<file path="src/rtl/mul_acc_seq.sv">
// Sequential unsigned multiply-accumulate engine for dot products.
// Operand beats stream in through a valid/ready handshake; a beat tagged
// last closes the stream and its result is presented on a second
// valid/ready handshake while the next stream waits.

// Unsigned multiply-add: p = x*y + a, truncated to widthA bits.
// A non-zero speed uses a single-cycle array multiply; zero selects a
// shift-and-add form that maps to a slimmer, slower adder chain.
module MulAddUns #(
  parameter int widthX = 8,
  parameter int widthY = 8,
  parameter int widthA = 20,
  parameter int speed  = 1
) (
  input  logic [widthX-1:0] x,
  input  logic [widthY-1:0] y,
  input  logic [widthA-1:0] a,
  output logic [widthA-1:0] p
);

  if (speed > 0) begin : g_fast
    assign p = widthA'(x) * widthA'(y) + a;
  end else begin : g_serial
    // Accumulate one shifted copy of y for every set bit of x
    always_comb begin
      p = a;
      for (int i = 0; i < widthX; i++) begin
        if (x[i]) begin
          p = p + (widthA'(y) << i);
        end
      end
    end
  end

endmodule

// Top level: stream controller and accumulator registers around one MulAddUns.
module mul_acc_seq #(
  parameter int widthX   = 8,
  parameter int widthY   = 8,
  parameter int widthA   = 20,
  parameter int widthCnt = 16,
  parameter int speed    = 1
) (
  input  logic                clk_i,
  input  logic                rst_ni,
  input  logic                in_valid_i,
  output logic                in_ready_o,
  input  logic [widthX-1:0]   x_i,
  input  logic [widthY-1:0]   y_i,
  input  logic                last_i,
  input  logic                clr_i,
  output logic                out_valid_o,
  input  logic                out_ready_i,
  output logic [widthA-1:0]   acc_o,
  output logic                ovf_o,
  output logic [widthCnt-1:0] cnt_o
);

  typedef enum logic {
    ACCUM,
    HOLD
  } state_t;

  state_t state_q, state_d;

  logic [widthA-1:0]   acc_q;
  logic [widthCnt-1:0] cnt_q;
  logic                ovf_q;

  logic [widthA-1:0]   p;
  logic [widthCnt-1:0] cnt_inc;
  logic                wrap;
  logic                accept;
  logic                accept_last;
  logic                do_clr;

  MulAddUns #(
    .widthX(widthX),
    .widthY(widthY),
    .widthA(widthA),
    .speed (speed)
  ) u_mul_add (
    .x(x_i),
    .y(y_i),
    .a(acc_q),
    .p(p)
  );

  // The sum only ever grows, so a result smaller than the old sum means it wrapped
  assign wrap    = (p < acc_q);
  assign cnt_inc = (cnt_q == '1) ? cnt_q : cnt_q + widthCnt'(1);

  // Ready is purely a function of state and flush, never of in_valid_i
  assign in_ready_o  = rst_ni & (state_q == ACCUM) & ~clr_i;
  assign out_valid_o = (state_q == HOLD);

  // State register
  always_ff @(posedge clk_i) begin
    if (!rst_ni) begin
      state_q <= ACCUM;
    end else begin
      state_q <= state_d;
    end
  end

  // Next-state and beat-acceptance decode; a flush takes priority over a beat
  always_comb begin
    state_d     = state_q;
    accept      = 1'b0;
    accept_last = 1'b0;
    do_clr      = 1'b0;
    case (state_q)
      ACCUM: begin
        if (clr_i) begin
          do_clr = 1'b1;
        end else if (in_valid_i) begin
          accept = 1'b1;
          if (last_i) begin
            accept_last = 1'b1;
            state_d     = HOLD;
          end
        end
      end
      HOLD: begin
        if (out_ready_i) begin
          state_d = ACCUM;
        end
      end
      default: state_d = ACCUM;
    endcase
  end

  // Partial-sum registers and the presented result; the result only moves on a last beat
  always_ff @(posedge clk_i) begin
    if (!rst_ni) begin
      acc_q <= '0;
      cnt_q <= '0;
      ovf_q <= 1'b0;
      acc_o <= '0;
      cnt_o <= '0;
      ovf_o <= 1'b0;
    end else if (do_clr) begin
      acc_q <= '0;
      cnt_q <= '0;
      ovf_q <= 1'b0;
    end else if (accept_last) begin
      acc_o <= p;
      cnt_o <= cnt_inc;
      ovf_o <= ovf_q | wrap;
      acc_q <= '0;
      cnt_q <= '0;
      ovf_q <= 1'b0;
    end else if (accept) begin
      acc_q <= p;
      cnt_q <= cnt_inc;
      ovf_q <= ovf_q | wrap;
    end
  end

endmodule

</file>
<file path="config.mk">
export PLATFORM = ihp-sg13g2
export DESIGN_NAME = mul_acc_seq
export DESIGN_NICKNAME = d
export VERILOG_FILES = /design/src/rtl/mul_acc_seq.sv
export SDC_FILE = /design/constraint.sdc
export NUM_CORES = 1
export LEC_CHECK = 0
export BUFFER_PORTS_ARGS = -buffer_cell sg13g2_buf_4
export CORE_MARGIN = 20
export CORE_UTILIZATION = 45
export DETAILED_ROUTE_END_ITERATION = 6
export PLACE_DENSITY = 0.71
export SYNTH_ARGS = -nofsm -noshare
export SYNTH_HDL_FRONTEND = slang
export SYNTH_SLANG_ARGS = --single-unit
export TNS_END_PERCENT = 1
</file>
<file path="constraint.sdc">
create_clock -name clk_i -period 3.8 [get_ports clk_i]
set_input_delay 0.57 -clock clk_i [delete_from_list [all_inputs] [get_ports clk_i]]
set_output_delay 0.57 -clock clk_i [all_outputs]
set_load 0.01 [all_outputs]
</file>
<file path="ihp-sg13g2_excerpts/config.mk">
# Some lines of ihp-sg13g2/config.mk
# A value set with ?= is a default, which the design's own settings replace.
export DONT_USE_CELLS += \
sg13g2_lgcp_1 \
sg13g2_sighold \
sg13g2_slgcp_1 \
sg13g2_dfrbp_2
export IO_PLACER_V ?= Metal2
export IO_PLACER_H ?= Metal3
export MIN_ROUTING_LAYER    ?= Metal2
export MAX_ROUTING_LAYER    ?= Metal5
</file>
<file path="ihp-sg13g2_excerpts/tech.lef">
# Some lines of ihp-sg13g2/lef/sg13g2_tech.lef
LAYER Metal1
  TYPE ROUTING ;
  DIRECTION HORIZONTAL ;
  PITCH 0.42 ;
  WIDTH 0.16 ;
END Metal1
LAYER Metal2
  TYPE ROUTING ;
  DIRECTION VERTICAL ;
  PITCH 0.48 ;
  WIDTH 0.20 ;
END Metal2
LAYER Metal3
  TYPE ROUTING ;
  DIRECTION HORIZONTAL ;
  PITCH 0.42 ;
  WIDTH 0.20 ;
END Metal3
LAYER Metal4
  TYPE ROUTING ;
  DIRECTION VERTICAL ;
  PITCH 0.48 ;
  WIDTH 0.20 ;
END Metal4
LAYER Metal5
  TYPE ROUTING ;
  DIRECTION HORIZONTAL ;
  PITCH 0.42 ;
  WIDTH 0.20 ;
END Metal5
# Some lines of ihp-sg13g2/lef/sg13g2_stdcell.lef
SITE CoreSite
  CLASS CORE ;
  SIZE 0.48 BY 3.78 ;
END CoreSite
</file>
<file path="ihp-sg13g2_excerpts/setRC.tcl">
# Some lines of ihp-sg13g2/setRC.tcl
# kohm/um and pF/um, for estimates until the routed wires are extracted.
set_layer_rc -layer Metal2 -resistance 2.53519E-03 -capacitance 1.69121E-04
set_layer_rc -layer Metal3 -resistance 1.54329E-03 -capacitance 1.82832E-04
set_layer_rc -layer Metal4 -resistance 6.31424E-04 -capacitance 1.66454E-04
set_layer_rc -layer Metal5 -resistance 6.84051E-04 -capacitance 8.57431E-05
set_wire_rc -signal -resistance 2.07259E-03 -capacitance 1.73072E-04
set_wire_rc -clock -resistance 2.48603E-03 -capacitance 1.44812E-04
</file>
<file path="ihp-sg13g2_excerpts/cells.lib">
/* Parts of the Liberty data used for synthesis and timing (excerpt, values as in the source). It
   holds, for a selection of cell families, the type with the most instances after synthesis of the
   first run. It also covers part of the worst setup path after synthesis of the first run. Delay
   tables are given for some arcs of that path, cut to the rows and columns near its slews and
   loads. Of an arc's conditions, only those that set its delay on the path are kept. Everything
   else is left out. */
/* ihp-sg13g2/lib/sg13g2_stdcell_typ_1p20V_25C.lib */
library (sg13g2_stdcell_typ_1p20V_25C) {
  delay_model : table_lookup;
  capacitive_load_unit (1,pf);
  leakage_power_unit : "1pW";
  time_unit : "1ns";
  voltage_unit : "1V";
  input_threshold_pct_fall : 50;
  input_threshold_pct_rise : 50;
  nom_temperature : 25;
  nom_voltage : 1.2;
  output_threshold_pct_fall : 50;
  output_threshold_pct_rise : 50;
  slew_lower_threshold_pct_fall : 20;
  slew_lower_threshold_pct_rise : 20;
  slew_upper_threshold_pct_fall : 80;
  slew_upper_threshold_pct_rise : 80;
  operating_conditions (sg13g2_stdcell_typ_1p20V_25C) {
    process : 1;
    temperature : 25;
    voltage : 1.2;
  }
  lu_table_template (TIMING_DELAY_7x7ds1) {
    variable_1 : input_net_transition;
    variable_2 : total_output_net_capacitance;
  }
  cell (sg13g2_a21oi_1) {
    area : 9.072;
    cell_leakage_power : 114.477;
    pin (Y) {
      direction : "output";
      function : "!((A1*A2)+B1)";
    }
    pin (A1) {
      direction : "input";
      capacitance : 0.00301392;
      rise_capacitance : 0.00298592;
      fall_capacitance : 0.00304192;
    }
    pin (A2) {
      direction : "input";
      capacitance : 0.00304949;
      rise_capacitance : 0.00309582;
      fall_capacitance : 0.00300316;
    }
    pin (B1) {
      direction : "input";
      capacitance : 0.00287829;
      rise_capacitance : 0.0029488;
      fall_capacitance : 0.00280779;
    }
  }
  cell (sg13g2_a221oi_1) {
    area : 14.5152;
    pin (Y) {
      direction : "output";
      function : "!((A1*A2)+(B1*B2)+C1)";
      timing () {
        related_pin : "A2";
        timing_sense : negative_unate;
        timing_type : combinational;
        when : "(A1 * !B1 * !B2 * !C1)";
        cell_fall (TIMING_DELAY_7x7ds1) {
          index_1 ("0.174, 0.3294");
          index_2 ("0.001, 0.0234, 0.039");
          values ( \
            "0.112074, 0.226075, 0.293782", \
            "0.147756, 0.282244, 0.356759" \
          );
        }
      }
    }
    pin (A1) {
      direction : "input";
      capacitance : 0.00296655;
      rise_capacitance : 0.00294125;
      fall_capacitance : 0.00299185;
    }
    pin (A2) {
      direction : "input";
      capacitance : 0.00300247;
      rise_capacitance : 0.00305076;
      fall_capacitance : 0.00295419;
    }
    pin (B1) {
      direction : "input";
      capacitance : 0.00292453;
      rise_capacitance : 0.00291621;
      fall_capacitance : 0.00293285;
    }
    pin (B2) {
      direction : "input";
      capacitance : 0.00302059;
      rise_capacitance : 0.00308525;
      fall_capacitance : 0.00295594;
    }
    pin (C1) {
      direction : "input";
      capacitance : 0.0028559;
      rise_capacitance : 0.00293337;
      fall_capacitance : 0.00277843;
    }
  }
  cell (sg13g2_buf_8) {
    area : 23.5872;
    pin (X) {
      direction : "output";
      function : "A";
      timing () {
        related_pin : "A";
        timing_sense : positive_unate;
        timing_type : combinational;
        cell_rise (TIMING_DELAY_7x7ds1) {
          index_1 ("0.0186, 0.0966");
          index_2 ("0.001, 0.1872");
          values ( \
            "0.0558704, 0.128711", \
            "0.0936785, 0.167695" \
          );
        }
      }
    }
    pin (A) {
      direction : "input";
      capacitance : 0.00856578;
      rise_capacitance : 0.00870885;
      fall_capacitance : 0.00842272;
    }
  }
  cell (sg13g2_nand2_1) {
    area : 7.2576;
    cell_leakage_power : 81.2456;
    pin (Y) {
      direction : "output";
      function : "!(A*B)";
    }
    pin (A) {
      direction : "input";
      capacitance : 0.00288593;
      rise_capacitance : 0.00292764;
      fall_capacitance : 0.00284422;
    }
    pin (B) {
      direction : "input";
      capacitance : 0.00297812;
      rise_capacitance : 0.00309603;
      fall_capacitance : 0.0028602;
    }
  }
  cell (sg13g2_nor2_1) {
    area : 7.2576;
    cell_leakage_power : 82.9235;
    pin (Y) {
      direction : "output";
      function : "!(A+B)";
    }
    pin (A) {
      direction : "input";
      capacitance : 0.00304068;
      rise_capacitance : 0.00301218;
      fall_capacitance : 0.00306918;
    }
    pin (B) {
      direction : "input";
      capacitance : 0.00291906;
      rise_capacitance : 0.00299277;
      fall_capacitance : 0.00284534;
    }
  }
  cell (sg13g2_nor3_2) {
    area : 16.3296;
    pin (Y) {
      direction : "output";
      function : "!(A+B+C)";
      timing () {
        related_pin : "B";
        timing_sense : negative_unate;
        timing_type : combinational;
        cell_fall (TIMING_DELAY_7x7ds1) {
          index_1 ("0.0966, 0.174");
          index_2 ("0.001, 0.0468, 0.078");
          values ( \
            "0.0530125, 0.125909, 0.163097", \
            "0.0680966, 0.161696, 0.204908" \
          );
        }
      }
    }
    pin (A) {
      direction : "input";
      capacitance : 0.00575969;
      rise_capacitance : 0.00569391;
      fall_capacitance : 0.00582547;
    }
    pin (B) {
      direction : "input";
      capacitance : 0.0057518;
      rise_capacitance : 0.00575015;
      fall_capacitance : 0.00575344;
    }
    pin (C) {
      direction : "input";
      capacitance : 0.00557185;
      rise_capacitance : 0.00574315;
      fall_capacitance : 0.00540054;
    }
  }
  cell (sg13g2_o21ai_1) {
    area : 9.072;
    cell_leakage_power : 126.64;
    pin (Y) {
      direction : "output";
      function : "!((A1+A2)*B1)";
    }
    pin (A1) {
      direction : "input";
      capacitance : 0.00337155;
      rise_capacitance : 0.00346418;
      fall_capacitance : 0.00327892;
    }
    pin (A2) {
      direction : "input";
      capacitance : 0.0033406;
      rise_capacitance : 0.00352754;
      fall_capacitance : 0.00315366;
    }
    pin (B1) {
      direction : "input";
      capacitance : 0.00320963;
      rise_capacitance : 0.00329962;
      fall_capacitance : 0.00311964;
    }
  }
  cell (sg13g2_xnor2_1) {
    area : 14.5152;
    cell_leakage_power : 194.767;
    pin (Y) {
      direction : "output";
      function : "!(A^B)";
      timing () {
        related_pin : "B";
        timing_sense : non_unate;
        timing_type : combinational;
        cell_rise (TIMING_DELAY_7x7ds1) {
          index_1 ("0.0966, 0.174, 0.3294");
          index_2 ("0.001, 0.0234");
          values ( \
            "0.0754391, 0.216223", \
            "0.0931871, 0.250497", \
            "0.117208, 0.310498" \
          );
        }
      }
    }
    pin (A) {
      direction : "input";
      capacitance : 0.00562179;
      rise_capacitance : 0.00565498;
      fall_capacitance : 0.0055886;
    }
    pin (B) {
      direction : "input";
      capacitance : 0.00508831;
      rise_capacitance : 0.00510961;
      fall_capacitance : 0.00506701;
    }
  }
}
</file>
# Cells and area after synthesis of the first run, for the excerpt's cell types
# synth_cell_usage
cell_type	n	total_area_um2
nand2_1	143	1037.8
nor2_1	124	899.9
a21oi_1	116	1052.4
xnor2_1	114	1654.7
o21ai_1	85	771.1
a221oi_1	26	377.4
buf_8	7	165.1
nor3_2	1	16.3
other types (27)	529	8185.3
all cells	1145	14160.1

# Cell delays on the worst setup path before layout of the first run
# Ideal clock, no wire load.
# synth_launch
path_kind	in2reg
port_arrival_ns	0.5700
# synth_arcs
cell_type	arc	edges	input_transition_ns	load_pF	cell_delay_ns	out_arrival_ns
buf_8	A -> X	rise -> rise	0.0000	0.0296	0.0580	0.6280
buf_8	A -> X	rise -> rise	0.0274	0.0291	0.0711	0.6991
nand4_1	A -> Y	rise -> fall	0.0283	0.0031	0.0774	0.7766
o21ai_1	B1 -> Y	fall -> rise	0.0748	0.0116	0.0870	0.8635
xnor2_1	A -> Y	rise -> rise	0.1516	0.0115	0.1615	1.0250
xor2_1	A -> X	rise -> rise	0.1351	0.0144	0.2009	1.2259
xnor2_1	B -> Y	rise -> rise	0.1522	0.0219	0.2307	1.4566
mux2_1	S -> X	rise -> fall	0.2177	0.0030	0.2076	1.6642
a221oi_1	B2 -> Y	fall -> rise	0.0356	0.0121	0.2128	1.8771
a221oi_1	A2 -> Y	rise -> fall	0.2187	0.0079	0.1591	2.0362
nor4_1	D -> Y	fall -> rise	0.1150	0.0058	0.1580	2.1942
nor3_2	B -> Y	rise -> fall	0.1667	0.0114	0.0874	2.2816
a221oi_1	B2 -> Y	fall -> rise	0.0572	0.0023	0.1332	2.4148
buf_1	A -> X	rise -> rise	0.1003	0.0149	0.1252	2.5400
nand3_1	A -> Y	rise -> fall	0.0717	0.0111	0.1261	2.6661
a21o_1	A1 -> X	fall -> fall	0.1198	0.0115	0.1584	2.8245
and2_1	B -> X	fall -> fall	0.0523	0.0036	0.0834	2.9079
buf_4	A -> X	fall -> fall	0.0241	0.0164	0.0758	2.9837
a21oi_1	B1 -> Y	fall -> rise	0.0278	0.0123	0.1156	3.0993
a221oi_1	B2 -> Y	rise -> fall	0.1291	0.0058	0.1117	3.2109
nor4_2	A -> Y	fall -> rise	0.1027	0.0058	0.1666	3.3776
a21oi_2	A1 -> Y	rise -> fall	0.1180	0.0063	0.0820	3.4596
o21ai_1	A2 -> Y	fall -> rise	0.0548	0.0031	0.0872	3.5468
a21oi_1	A2 -> Y	rise -> fall	0.0725	0.0014	0.0655	3.6123
# synth_path_end
arrival_time_ns	3.6123
required_ns	3.6739
slack_ns	0.0616

==> results.json, run 1 <==
{
  "outcome": "finished, violations left",
  "violations": "fanout limit",
  "vias": 8404,
  "initial_core_util": 0.460,
  "insertion_delay_ns": 0.29,
  "power_density_nw_per_um2": 218,
  "dieArea_um2": 47300,
  "cpMaxStageDelayCell": "a221oi_1",
  "gp_congestion": 0.506,
  "final_antenna_net_count": 0,
  "endpoint_kind": "flip-flop",
  "antenna_found_initial": 0,
  "viasPerCell": 5.80,
  "yosysTopAreaCell": "dfrbpq_1",
  "ys_types": 35,
  "cp_num_cells": 27,
  "cts_max_level": 4,
  "cts_tree": "done",
  "grt_max_degree": 17,
  "port_buffers": 60,
  "fmax_ghz": 0.275,
  "final_cell_mix": "210 x buf_1, 142 x nand2_1, 124 x nor2_1",
  "wl_um": 29500,
  "fin_crit_ns": 3.64,
  "cts_sinks": 75,
  "clkPwrFrac": 0.236,
  "fp.dieH_um": 217,
  "grt_pass1_wl_um": 48900,
  "leakagePower_nw": 917,
  "pre_cts_slack_ns": -0.168,
  "tightest_slew_ns": 0.306,
  "ys.flop_type": "dfrbpq_1",
  "rsz0062_at_grt": "true",
  "numCtsBuffers": 17,
  "post-route-period-util": 0.959,
  "ioPinCount": 61,
  "slew_headroom": 0.878,
  "pwr-share-comb": 0.463,
  "first_iter_violations": 355,
  "drv_slew": 0,
  "avgRoutedWirePerCell_um": 20.3,
  "fillerInstances": 1776,
  "synth_warnings": 1,
  "synthTopCellsByArea": "dfrbpq_1 26%, xnor2_1 12%, a21oi_1 7.4%",
  "crit_buf_inv": 7,
  "vdd_ir_drop_max_mv": 5.41,
  "maxCapViolCount": 0,
  "finalPower_mw": 3.82,
  "area_growth_pct": 23.6,
  "skew_ns": 0.00639,
  "rr_worst_depth": 25,
  "ff2ff_setup_slack_ns": 0.30,
  "die_w_um": 217,
  "switching_power_mw": 1.29,
  "ff_latch_area_um2": 3670,
  "metal3_length_um": 12100,
  "setup_violations": 0,
  "hold_viol": 0,
  "p_int_mw": 2.53,
  "nNetsFinal": 1468,
  "slowest_delay_ns": 0.24,
  "tap_cells": 0,
  "drc": 0,
  "hold_path_class": "flip-flop to flip-flop",
  "critPathTopFamily": "simple AND/OR/NAND/NOR gates",
  "n_antenna_cell": 0,
  "clk_path_buf_depth": 2,
  "syn_area_um2": 14200,
  "cp-endpoint": "ovf_q$_SDFFE_PP0P_",
  "multi_input_area_um2": 9460,
  "layout-drive-gt1-share": 0.0945,
  "first_pass_iters": 5,
  "synth_area_per_cell_um2": 12.4,
  "worst_slack_ns": 0.157,
  "switching_share": 0.337,
  "cp_max_fo": 8,
  "root_buffer": "buf_8",
  "hold_buffers": 0,
  "crit_type": "input pin to flip-flop",
  "r2r-end": "ovf_q$_SDFFE_PP0P_",
  "reg2reg_from": "acc_q[4]$_SDFFE_PP0P_",
  "start_kind": "input pin",
  "design.core.area_um2": 30800,
  "synth_top_area_frac": 0.259,
  "clkSlewWorstSetupHoldPaths_ns": 0.03,
  "grt-ovfl-total": 0,
  "routedLengthmetal2_um": 16600,
  "drv_fanout": 1,
  "final_common_cell": "buf_1",
  "rows": 46,
  "dr_wl_metal4_um": 808,
  "crit_arrival_ns": 3.81,
  "dpl.hpwl_um": 24000,
  "cp.required_ns": 3.97,
  "grt_use_total": 0.0820,
  "ys_ff_latch": 75,
  "setup.worst_path.start": "y_i[3]",
  "p_seq_frac": 0.301,
  "grt_pass1_vias": 8308,
  "synth_cells": 1145,
  "ys_seq_area_frac": 0.259
}
## synthesized netlist by cell type, types with 24 or more instances
cell type,count
a21oi_1,116
a221oi_1,26
a22oi_1,33
and2_1,40
buf_1,72
dfrbpq_1,75
inv_1,36
nand2_1,143
nand3_1,28
nand4_1,24
nor2_1,124
nor3_1,30
o21ai_1,85
or2_1,28
xnor2_1,114
xor2_1,42
## area by class of cell
class / count / area share
sequential: 75 / 0.210
clock inverter: 5 / 0.00156
inverter: 36 / 0.0112
multi-input combinational: 933 / 0.540
timing repair buffer: 308 / 0.163
tie: 75 / 0.0311
clock buffer: 17 / 0.0428
## worst reg2reg max path, delay by kind of cell, from the launching register on
family / cells / stage delay [ns]
AO/OA/AOI/OAI: 8 / 0.99
XOR/XNOR: 4 / 0.62
buffers and inverters: 6 / 0.72
flip-flops: 1 / 0.22
multiplexers: 1 / 0.19
AND/OR/NAND/NOR: 6 / 0.66
## repair_timing
action                                  CTS  global route
endpoints found under the setup margin    0             6
setup buffers                             0            30
resized for setup                         0            34
## kinds of logic (layout without fill, tap and decap cells)
| kind of cell | Yosys count | count (layout) | synth area share |
|---|---|---|---|
| and+or+nand+nor | 488 | 488 | 0.293 |
| AOI/OAI and AO/OA | 284 | 284 | 0.203 |
| xor gates and xnor gates | 156 | 156 | 0.160 |
| buffers and inverters | 136 | 366 | 0.0782 |
| DFF | 75 | 75 | 0.259 |
| muxes | 5 | 5 | 0.00641 |
| other | 1 | 75 | 0.000513 |
## state kept, by name (all words and copies together), names as in the netlist
signal       flops
acc_q           20
cnt_o           16
acc_o           20
cnt_q           16
ovf_o            1
out_valid_o      1
ovf_q            1
## metal layers
metal   GRT usage  share of wire  vias to the layer above
Metal5          0              0                        -
Metal4          0          0.027                        0
Metal3      0.120           0.41                      178
Metal2      0.220           0.56                     3746
Metal1          -              -                     4480
## worst min path at each step
stage	from	end	slack [ns]	depth (start not counted)
global route	acc_o[1]$_SDFFE_PN0P_	acc_o[1]$_SDFFE_PN0P_	0.31	2
detailed placement	ovf_q$_SDFFE_PP0P_	ovf_q$_SDFFE_PP0P_	0.29	2
global placement	ovf_q$_SDFFE_PP0P_	ovf_q$_SDFFE_PP0P_	0.28	2
floorplan	ovf_q$_SDFFE_PP0P_	ovf_q$_SDFFE_PP0P_	0.27	2
finish	acc_o[11]$_SDFFE_PN0P_	acc_o[11]$_SDFFE_PN0P_	0.30	2
CTS	ovf_q$_SDFFE_PP0P_	ovf_q$_SDFFE_PP0P_	0.29	2
## power by group through the flow
stage / Sequential (mW) / Combinational [mW] / Clock, mW
global route: 1.15 / 1.95 / 0.945
detailed placement: 1.16 / 1.64 / 0
finish: 1.15 / 1.77 / 0.901
floorplan: 1.15 / 1.13 / 0
CTS: 1.15 / 1.66 / 0.916
global placement: 1.16 / 1.61 / 0
## per-stage QoR
stage,util,setup TNS (ns),hold WS [ns],cell area (µm²),instances
after floorplan,-,0,0.271,14700,1219
after global placement,0.530,-0.0581,0.283,16300,1397
after detailed placement,0.530,-0.333,0.286,16300,1397
after CTS,0.555,0,0.294,17100,1419
after global routing,0.568,-0.193,0.313,17500,1449
final,0.568,0,0.300,17500,1449
No activity file was read; power rests on OpenSTA's default activity.
==> run 2, diff against run 1 <==
Settings changed: CORE_UTILIZATION 45 to 57, PLACE_DENSITY 0.71 to 0.85.
==> run 2 against run 1 <==
The run ends with fanout limit, setup timing unresolved. Register-to-register slack worse by 0.27 ns. Clock power shrank 0.4%. Combinational power rose by 3%. Power grew 1.2%. Final area rose by 0.26%. Sequential power about the same. Worst hold slack better by 0.0075 ns. Global-route usage is 1.9 points higher. Flip-flop and latch count unchanged. First-iteration DRC count rose by 76%. Fmax fell by 7.1%. Critical path depth unchanged. Critical path type unchanged. Largest power group unchanged.
==> results.json, run 2 (same netlist as run 1, synthesis figures left out) <==
{
  "cts_tree": "done",
  "outcome": "finished, violations left",
  "power_density_nw_per_um2": 220,
  "skew_ns": 0.0126,
  "clk_path_buf_depth": 2,
  "violations": "fanout limit, setup timing",
  "n_antenna_cell": 0,
  "drv_slew": 0,
  "viasPerCell": 6.09,
  "slew_headroom": 0.871,
  "insertion_delay_ns": 0.30,
  "crit_top_cell": "o21ai_1",
  "maxCapViolCount": 0,
  "setup_violations": 2,
  "critPathTopFamily": "compound AO/OA/AOI/OAI gates",
  "grt-ovfl-total": 0,
  "first_pass_iters": 5,
  "drc": 0,
  "pre_cts_slack_ns": -0.176,
  "cp.required_ns": 3.96,
  "ff2ff_setup_slack_ns": 0.03,
  "dpl.hpwl_um": 23600,
  "rows": 40,
  "ioPinCount": 61,
  "final_cell_mix": "202 x buf_1, 141 x nand2_1, 122 x nor2_1",
  "start_kind": "input pin",
  "crit_type": "input pin to flip-flop",
  "r2r-end": "ovf_o$_SDFFE_PN0P_",
  "tightest_slew_ns": 0.323,
  "numCtsBuffers": 17,
  "clkSlewWorstSetupHoldPaths_ns": 0.03,
  "finalPower_mw": 3.86,
  "fin_crit_ns": 3.92,
  "design.core.area_um2": 23800,
  "cp_max_fo": 7,
  "vias": 8746,
  "root_buffer": "buf_8",
  "grt_util_metal3": 0.145,
  "nNetsFinal": 1456,
  "wl_um": 30800,
  "initial_core_util": 0.595,
  "final_common_cell": "buf_1",
  "dr_wl_metal4_um": 1680,
  "post-route-period-util": 1.03,
  "vdd_ir_drop_max_mv": 9.27,
  "leakagePower_nw": 518,
  "routedLengthmetal2_um": 16900,
  "fp.dieH_um": 198,
  "crit_arrival_ns": 4.08,
  "rsz0062_at_grt": "true",
  "cpMaxStageDelayCell": "a221oi_1",
  "endpoint_kind": "flip-flop",
  "die_w_um": 198,
  "grt-busiest-layer": "Metal2",
  "grt_max_degree": 17,
  "dieArea_um2": 39100,
  "placed_area_um2": 16200,
  "slowest_delay_ns": 0.23,
  "crit_buf_inv": 6,
  "rr_worst_depth": 26,
  "hold-path-cell-count": 2,
  "globalRoutemetal4Util": 0.000796,
  "port_buffers": 60,
  "gp_congestion": 0.502,
  "cts_max_level": 4,
  "tap_cells": 0,
  "cts_sinks": 75,
  "holdWs_ns": 0.308,
  "worstHoldStart": "acc_o[3]$_SDFFE_PN0P_",
  "metal3_length_um": 12200,
  "worst_slack_ns": -0.122,
  "area_growth_pct": 23.9,
  "largest_registers": "acc_o: 20 flops, acc_q: 20 flops",
  "hold_path_class": "flip-flop to flip-flop",
  "reg2reg_from": "acc_q[4]$_SDFFE_PP0P_",
  "grt_use_total": 0.101,
  "hold_viol": 0,
  "antenna_found_initial": 0,
  "finalInstanceArea_um2": 17500,
  "grt_pass1_vias": 8147,
  "fmax_ghz": 0.255,
  "layout-drive-gt1-share": 0.0912,
  "grt_pass1_wl_um": 48500,
  "first_iter_violations": 626,
  "final_antenna_net_count": 0,
  "drv_fanout": 1,
  "worst_hold_path.endpoint": "acc_o[3]$_SDFFE_PN0P_",
  "avgRoutedWirePerCell_um": 21.4,
  "gr-usage-metal2": 0.271
}
==> run 2: cell count changes in the layout (fill, tap and decap cells not counted), moves of 3 or more <==
cell,before,now
a21oi_1,111,114
buf_4,62,55
buf_1,210,202
buf_8,8,15
buf_2,29,22
nor4_2,6,3
nor4_1,6,9
buf_16,16,19
a21oi_2,10,7
==> run 2: through the flow <==
step | cells | util | TNS, ns
after floorplan | 1219 | - | 0
after global placement | 1377 | 0.682 | -0.0763
after detailed placement | 1377 | 0.682 | -0.417
after CTS | 1399 | 0.714 | 0
after global routing | 1437 | 0.737 | -1.48
final | 1437 | 0.737 | -0.178
==> run 2: worst max path at each step <==
stage                      start                  to  slack, ns  cells after the start
after floorplan           y_i[1]  ovf_q$_SDFFE_PP0P_       0.06                     24
after global placement    y_i[3]  ovf_q$_SDFFE_PP0P_      -0.04                     25
after detailed placement  y_i[4]  ovf_q$_SDFFE_PP0P_      -0.18                     27
after CTS                 y_i[4]  ovf_o$_SDFFE_PN0P_       0.05                     27
after global routing      y_i[3]  ovf_o$_SDFFE_PN0P_      -0.41                     27
final                     y_i[2]  ovf_o$_SDFFE_PN0P_      -0.12                     27
==> run 2: worst min-delay path, stage by stage, from the launching register on <==
cell and delay (ns):
dfrbpq_1 0.18, a21oi_1 0.07, nor2_1 0.03
==> run 2: power breakdown <==
| group | internal (mW) | switching, mW |
|---|---|---|
| sequential | 1.13 | 0.0240 |
| combinational | 0.790 | 1.03 |
| clock | 0.633 | 0.263 |
==> run 2: what timing repair did <==
action / CTS / global route
endpoints found under the hold margin: 0 / 0
hold buffers: 0 / 0
setup buffers: 0 / 38
resized for setup: 0 / 36
setup endpoints to repair: 0 / 6
==> run 2: layout make-up <==
cell class | count | area [µm²]
Timing Repair Buffer | 296 | 2930
Fill cell | 1050 | 6260
Sequential cell | 75 | 3670
Inverter | 36 | 198
Tie cell | 75 | 544
Multi-Input combinational cell | 933 | 9420
Clock inverter | 5 | 27.2
Clock buffer | 17 | 749
==> run 2: layer usage <==
metal   vias up  part of all wire
Metal5        -                 0
Metal2     3918              0.55
Metal4        0             0.054
Metal3      374              0.40
Metal1     4454                 -
